`src/rtl/imem_loader.sv`:
```
// Boot-time loader: parses a LEN_HI/LEN_LO/payload/CSUM byte stream and writes the payload
// into a byte-addressed, big-endian instruction memory while holding the CPU in reset.
module imem_loader #(
    parameter int MEM_BYTES = 16,
    parameter int ADDR_W    = 4
) (
    input  logic              clk,
    input  logic              reset,
    input  logic              start,
    input  logic              in_valid,
    input  logic [7:0]        in_byte,
    output logic              in_ready,
    output logic              wr_en,
    output logic [ADDR_W-1:0] wr_addr,
    output logic [7:0]        wr_data,
    output logic              cpu_hold,
    output logic              done,
    output logic              error,
    output logic [31:0]       last_word
);

    localparam int               CNT_W   = ADDR_W + 1;
    localparam logic [15:0]      MAX_LEN = 16'(MEM_BYTES);
    localparam logic [CNT_W-1:0] CNT_ONE = CNT_W'(1);

    typedef enum logic [2:0] {
        S_IDLE   = 3'd0,
        S_LEN_HI = 3'd1,
        S_LEN_LO = 3'd2,
        S_DATA   = 3'd3,
        S_CSUM   = 3'd4,
        S_DONE   = 3'd5,
        S_ERROR  = 3'd6
    } state_t;

    state_t             r_state;
    logic               r_in_ready;
    logic               r_wr_en;
    logic [ADDR_W-1:0]  r_wr_addr;
    logic [7:0]         r_wr_data;
    logic               r_cpu_hold;
    logic               r_done;
    logic               r_error;
    logic [31:0]        r_last_word;
    logic [7:0]         r_len_hi;
    logic [CNT_W-1:0]   r_len;
    logic [CNT_W-1:0]   r_cnt;
    logic [7:0]         r_xor;
    logic [23:0]        r_asm;

    logic               w_xfer;
    logic [15:0]        w_len;
    logic               w_len_bad;
    logic [CNT_W-1:0]   w_cnt_nxt;

    assign w_xfer    = in_valid & r_in_ready;
    assign w_len     = {r_len_hi, in_byte};
    assign w_len_bad = (w_len > MAX_LEN) || (w_len[1:0] != 2'b00);
    assign w_cnt_nxt = r_cnt + CNT_ONE;

    // Frame-parsing FSM; every output is a register updated alongside the state.
    always_ff @(posedge clk or negedge reset) begin
        if (!reset) begin
            r_state     <= S_IDLE;
            r_in_ready  <= 1'b0;
            r_wr_en     <= 1'b0;
            r_wr_addr   <= '0;
            r_wr_data   <= 8'h00;
            r_cpu_hold  <= 1'b1;
            r_done      <= 1'b0;
            r_error     <= 1'b0;
            r_last_word <= 32'h0000_0000;
            r_len_hi    <= 8'h00;
            r_len       <= '0;
            r_cnt       <= '0;
            r_xor       <= 8'h00;
            r_asm       <= 24'h00_0000;
        end else begin
            r_wr_en <= 1'b0;
            case (r_state)
                S_IDLE, S_DONE, S_ERROR: begin
                    if (start) begin
                        r_state     <= S_LEN_HI;
                        r_in_ready  <= 1'b1;
                        r_cpu_hold  <= 1'b1;
                        r_done      <= 1'b0;
                        r_error     <= 1'b0;
                        r_last_word <= 32'h0000_0000;
                        r_cnt       <= '0;
                        r_xor       <= 8'h00;
                        r_asm       <= 24'h00_0000;
                    end
                end
                S_LEN_HI: begin
                    if (w_xfer) begin
                        r_len_hi <= in_byte;
                        r_state  <= S_LEN_LO;
                    end
                end
                S_LEN_LO: begin
                    if (w_xfer) begin
                        r_len <= w_len[CNT_W-1:0];
                        if (w_len_bad) begin
                            r_state    <= S_ERROR;
                            r_in_ready <= 1'b0;
                            r_error    <= 1'b1;
                        end else if (w_len == 16'd0) begin
                            r_state <= S_CSUM;
                        end else begin
                            r_state <= S_DATA;
                        end
                    end
                end
                S_DATA: begin
                    if (w_xfer) begin
                        r_wr_en   <= 1'b1;
                        r_wr_addr <= r_cnt[ADDR_W-1:0];
                        r_wr_data <= in_byte;
                        r_xor     <= r_xor ^ in_byte;
                        r_asm     <= {r_asm[15:0], in_byte};
                        r_cnt     <= w_cnt_nxt;
                        // The fourth byte of a word completes it: publish with its write.
                        if (r_cnt[1:0] == 2'b11) begin
                            r_last_word <= {r_asm, in_byte};
                        end
                        if (w_cnt_nxt == r_len) begin
                            r_state <= S_CSUM;
                        end
                    end
                end
                S_CSUM: begin
                    if (w_xfer) begin
                        r_in_ready <= 1'b0;
                        if (in_byte == r_xor) begin
                            r_state    <= S_DONE;
                            r_done     <= 1'b1;
                            r_cpu_hold <= 1'b0;
                        end else begin
                            r_state <= S_ERROR;
                            r_error <= 1'b1;
                        end
                    end
                end
                default: begin
                    r_state    <= S_ERROR;
                    r_in_ready <= 1'b0;
                    r_cpu_hold <= 1'b1;
                    r_done     <= 1'b0;
                    r_error    <= 1'b1;
                end
            endcase
        end
    end

    assign in_ready  = r_in_ready;
    assign wr_en     = r_wr_en;
    assign wr_addr   = r_wr_addr;
    assign wr_data   = r_wr_data;
    assign cpu_hold  = r_cpu_hold;
    assign done      = r_done;
    assign error     = r_error;
    assign last_word = r_last_word;

endmodule
```
`config.mk`:
```
export PLATFORM = ihp-sg13g2
export DESIGN_NAME = imem_loader
export DESIGN_NICKNAME = d
export VERILOG_FILES = /design/src/rtl/imem_loader.sv
export SDC_FILE = /design/constraint.sdc
export NUM_CORES = 1
export LEC_CHECK = 0
export ABC_CLOCK_PERIOD_IN_PS = 1600
export BUFFER_PORTS_ARGS = -buffer_cell sg13g2_buf_4
export CORE_MARGIN = 25
export CORE_UTILIZATION = 58
export CTS_CLUSTER_SIZE = 5
export DETAILED_ROUTE_END_ITERATION = 8
export GPL_TIMING_DRIVEN = 1
export HOLD_SLACK_MARGIN = 0.03
export PLACE_DENSITY = 0.93
export SLEW_MARGIN = 10
export SYNTH_ARGS = -nofsm -noshare
export SYNTH_HDL_FRONTEND = slang
export SYNTH_SLANG_ARGS = --single-unit
```
`constraint.sdc`:
```
create_clock -name clk -period 1.6 [get_ports clk]
set_input_delay 0.08 -clock clk [delete_from_list [all_inputs] [get_ports clk]]
set_output_delay 0.08 -clock clk [all_outputs]
set_load 0.1 [all_outputs]
```
# Yosys cells after proc, flatten, opt, wreduce, memory -nomap -nowiden
# Cells that the tools add are included.
# totals
output_inout_bits	49
input_bits	12
register_bits	102
# classes
mux	42
n_bitwise	4
order_cmp	1
add_sub_neg	1
n_reduce_logical	17
n_eq_ne	19
# op_table
cell	n
32-bit 2-to-1 mux	3
32-bit one-hot mux with 2 select lines	1
24-bit 2-to-1 mux	2
24-bit one-hot mux with 2 select lines	1
3-bit 2-to-1 mux	8
2-bit inequality test (second input constant)	10
16-bit by 5-bit > comparator with 1-bit output (second input constant)	1
16-bit zero test	1
8-bit 2-to-1 mux	2
8-bit one-hot mux with 2 select lines	1
1-bit 2-to-1 mux	15
3-bit one-hot mux with 5 select lines	1
6-bit AND reduction	2
5-bit 2-to-1 mux	2
5-bit one-hot mux with 2 select lines	1
3-bit == test (second input constant)	3
8-bit == test	1
1-bit one-hot mux with 4 select lines	2
4-bit AND reduction	2
8-bit XOR	1
3-bit by 2-bit == test with 1-bit output (second input constant)	2
1-bit one-hot mux with 3 select lines	2
2-bit AND reduction	3
3-bit OR reduction	2
13 further kinds	15

# Logic depth before layout (Yosys ltp)
# depth
ltp_word	5
depth_mapped	8

# Least setup slack after synthesis
# Ideal clock, no wire load.
# synth_path
kind	register -> register
from	register r_in_ready, in the netlist in_ready
to	register r_last_word[11], in the netlist last_word[11]
period_less_slack_ns	1.471
arrival_time_ns	1.345
setup_ns	0.126
n_path_buf	3
setup_slack_ns	0.129
path_stages_with_launch	9
required_ns	1.474
path_cell_list	dfrbpq_1 > and2_1 > buf_2 > a22oi_1 > mux2_1 > nor2_2 > buf_8 > buf_16 > mux2_1
# synth_between
elab_chain_cells	3
# synth_lines
element	line_no	source
from (decl)	37	logic r_in_ready;
from (signal assigned)	65	r_in_ready <= 1'b0;
from (signal assigned)	84	r_in_ready <= 1'b1;
from (signal assigned)	105	r_in_ready <= 1'b0;
1-bit bitwise AND	56	assign w_xfer = in_valid & r_in_ready;
2-bit inequality test (no line)	n/a	
4-bit AND reduction (no line)	n/a	
to (signal assigned)	124	r_last_word <= {r_asm, in_byte};
to (decl)	44	logic [31:0] r_last_word;
# No other way between the ends.
# A chain may end at the register's enable or synchronous reset.

# Worst setup path after layout
# layout_path
from	register r_state[0]
to	register r_xor[6]
# layout_between
elab_chain_cells	4
word_cells_on_any_way	10
# layout_lines
element	line_no	source
from (decl)	36	state_t r_state;
from (signal assigned)	64	r_state <= S_IDLE;
from (signal assigned)	83	r_state <= S_LEN_HI;
from (signal assigned)	97	r_state <= S_LEN_LO;
3-bit == test / 3-bit zero test (equally long branches)	80	case (r_state)
3-bit OR reduction	80	
2-bit inequality test (no line) / 2-bit nonzero test (equally long branches)	n/a	
3-bit AND reduction (no line)	n/a	
to (signal assigned)	119	r_xor <= r_xor ^ in_byte;
to (decl)	48	logic [7:0] r_xor;
# Several ways; a longest one is shown, not always the timed one.

==> impl_metrics.csv <==
group,metric,value,unit
status,status,"complete, but fails checks",
status,violations,"max-fanout violations",
floorplanning,rows,32,
setup_path,worstPathCellList,"nor2b_2, a22oi_1, mux2_1, buf_1, buf_1, o21ai_1, o21ai_1",
yosys,synth-seq-cells,102,
setup_path,crit_path_top_delay_cell,"dfrbpq_1",
pwr,p_per_area,475,nW/µm²
timing,rsz0062_at_grt,"no",
setup_path,rr_endpoint,"r_xor[6]",
cts,cts_hold_buf,7,
setup_path,rr_startpoint,"r_state[0]",
placed_design,gp_congestion,0.486,
drt,drc,0,
setup_path,cp-endpoint,"r_xor[6]",
placed_design,port_buffers,60,
timing,layout_min_cycle_time,1460,ps
cts,cts_tree,"done",
setup_path,r2r_slack,140,ps
yosys,synth_cells,457,
timing,skew,8.97,ps
cells_and_area,ff_latch_area,5000,µm²
drt,wl_per_cell,29.7,µm
grt,grt_overflow,0,
timing,slew_headroom,84.3,%
floorplanning,initial_core_util,59.5,%
drt,num_vias,3829,
cts,worstSkewPairLatency,350,ps
setup_path,crit_arrival,1670,ps
grt,grt_pass1_vias,3831,
cells_and_area,multiInputGateArea,3080,µm²
drt,drt-vias-per-instance,6.72,
yosys,ys.warnings.count,1,
timing,hold_viol,0,
grt,grt_pass1_wl,26700,µm
timing,worst_pin_slew,393,ps
floorplanning,io_pins,61,
grt,grt_usage,7.66,%
pwr,ir_worst_vdd,0.00421,V
grt,grt.metal2_usage,20.4,%
floorplanning,die_area,30100,µm²
drt,drtAntennaViolNets,0,
grt,antenna_found_initial,0,
setup_path,cp_num_buf_inv,2,
cts,cts_max_level,4,
cells_and_area,finalNonFillerCells,570,
hold_path,hold_class,"in2async",
timing,fmax,686,MHz
job,cap_violations,0,
cts,cts_buffer_depth,2,
cts,cts_root_buf,"buf_4",
yosys,synth_cell_types,33,
placed_design,dpl.hpwl,12700,µm
setup_path,cp.depth,7,
timing,drv_slew,0,
timing,post-route-period-util,91.1,%
cts,path_clk_slew,40,ps
yosys,synthesis.nets,469,
grt,grt_use_metal4,0.407,%
setup_path,cp_top_family,"compound AO/OA/AOI/OAI gates",
floorplanning,die_w,173,µm
cts,cts_buffers,17,
yosys,yosysSeqAreaShare,56.5,%
cells_and_area,drive_gt1_share,15.4,%
floorplanning,tapCellCount,0,
setup_path,path_class,"reg2reg",
floorplanning,die_h,173,µm
cells_and_area,diodes,0,
setup_path,crit_path_max_incr_delay,250,ps
cells_and_area,layout.nets,574,
setup_path,worstRegToRegCells,7,
drt,drt_pass1_iterations,5,
timing,fanout_violations,1,
timing,finalSetupViolCount,0,
drt,wirelength,16900,µm
cts,cts_setup_buffers,0,
drt,first_iter_violations,286,
pwr,leakage,377,nW
floorplanning,core,14900,µm²
yosys,syn_avg_cell_area,19.4,µm²
cts,cts-resized-gates,0,
grt,top_usage_layer,"Metal2",
cells_and_area,syn_to_final_growth,15.2,%
cells_and_area,fillCellCount,603,
yosys,syn-cell-area,8850,µm²
setup_path,crit_fanout,8,
grt,grt_start_max_net_pins,17,
setup_path,cp-end-kind,"register",
setup_path,start_kind,"register",
grt,metal3_usage,10.9,%
setup_path,worst_ep_required_time,1820,ps
cts,cts_num_sinks,102,
placed_design,dp.cells,536,
timing,fin_tns_setup,0,ps
setup_path,cp-startpoint,"r_state[0]",
[cell type report]
class	instances	share of cell area, %
flip-flops and latches	102	49.0
inverters	41	2.21
clock inverters	10	0.534
repair buffers	125	14.2
clock buffers	17	3.85
multi-input cells	275	30.2
[per-layer routing]
layer	vias up	wire length (µm)
Metal1	1840	-
Metal2	1801	9140
Metal3	188	6900
Metal4	0	913
Metal5	-	0
[through the flow]
step	total power, mW	setup WS, ps	hold WS (ps)	area [µm²]	util [%]
2_1_floorplan	3.40	129	177	8850	-
3_3_place_gp	3.46	272	275	9630	64.8
3_5_place_dp	3.46	198	284	9630	64.8
4_1_cts	4.84	157	63.0	10200	68.6
5_1_grt	4.96	42.5	57.7	10200	68.6
6_report	4.84	142	77.7	10200	68.6
[synth_stat cells]
library cell  number  area, µm²
o21ai_1           62        562
buf_2             22        200
or2_1              4       36.3
nand2_1           29        210
inv_2              1       7.26
inv_1             40        218
or4_1              1       14.5
nand3b_1           3       38.1
nor2_1            20        145
and2_1            22        200
buf_16             2       90.7
nor2b_1            1       9.07
nor3_1             4       36.3
nor4_2             1       21.8
and3_1             4       50.8
nor2b_2            2       25.4
nand4_1           13        142
mux2_1            49        889
and4_1             1       14.5
xnor2_1           15        218
dfrbpq_1         102       5000
nand3_1            9       81.6
buf_8              7        165
a221oi_1           3       43.5
nand2b_1           2       18.1
nor2_2             2       21.8
nor4_1             4       43.5
buf_4              4       58.1
buf_1              4       29.0
a21oi_1            7       63.5
nand2b_2           1       14.5
a22oi_1           12        130
a21o_1             4       50.8
[worst min path at each step]
stage	end	cells after the start	slack [ps]
final	last_word[14]	2	80
after global routing	last_word[14]	2	60
after CTS	last_word[14]	2	60
after detailed placement	last_word[31]	2	280
after global placement	last_word[25]	2	280
after floorplan	cpu_hold	0	180
[kinds of logic after synthesis]
group	after synthesis	share of synthesized area (%)
XOR/XNOR	15	2.46
AND/OR/NAND/NOR	123	12.7
flip-flops	102	56.5
multiplexers	49	10.1
buffers and inverters	80	8.68
AO/OA/AOI/OAI	88	9.62
[power by group]
part	total (mW)	internal (mW)	switching, mW
Clock	1.40	0.774	0.624
Combinational	0.106	0.0379	0.0677
Sequential	3.33	3.33	0.0000227
Total	4.84	4.14	0.692
[cells in the final DEF, fill, tap and decap left out, types with 7 or more instances in the layout]
master | Yosys | layout
a21oi_1 | 7 | 7
a22oi_1 | 12 | 12
and2_1 | 22 | 22
buf_1 | 4 | 54
buf_4 | 4 | 61
buf_8 | 7 | 18
dfrbpq_1 | 102 | 102
dlygate4sd3_1 | 0 | 7
inv_1 | 40 | 50
mux2_1 | 49 | 49
nand2_1 | 29 | 29
nand3_1 | 9 | 9
nand4_1 | 13 | 13
nor2_1 | 20 | 20
o21ai_1 | 62 | 62
xnor2_1 | 15 | 15
[flip-flops by register name, summed over array words and instances (netlist names)]
register,cells
r_cnt,5
r_state,3
cpu_hold,1
last_word,32
r_asm,24
wr_data,8
r_xor,8
done,1
r_len,5
error,1
wr_en,1
wr_addr,4
r_len_hi,8
in_ready,1
Note: power is estimated with default switching activity, not from simulation.
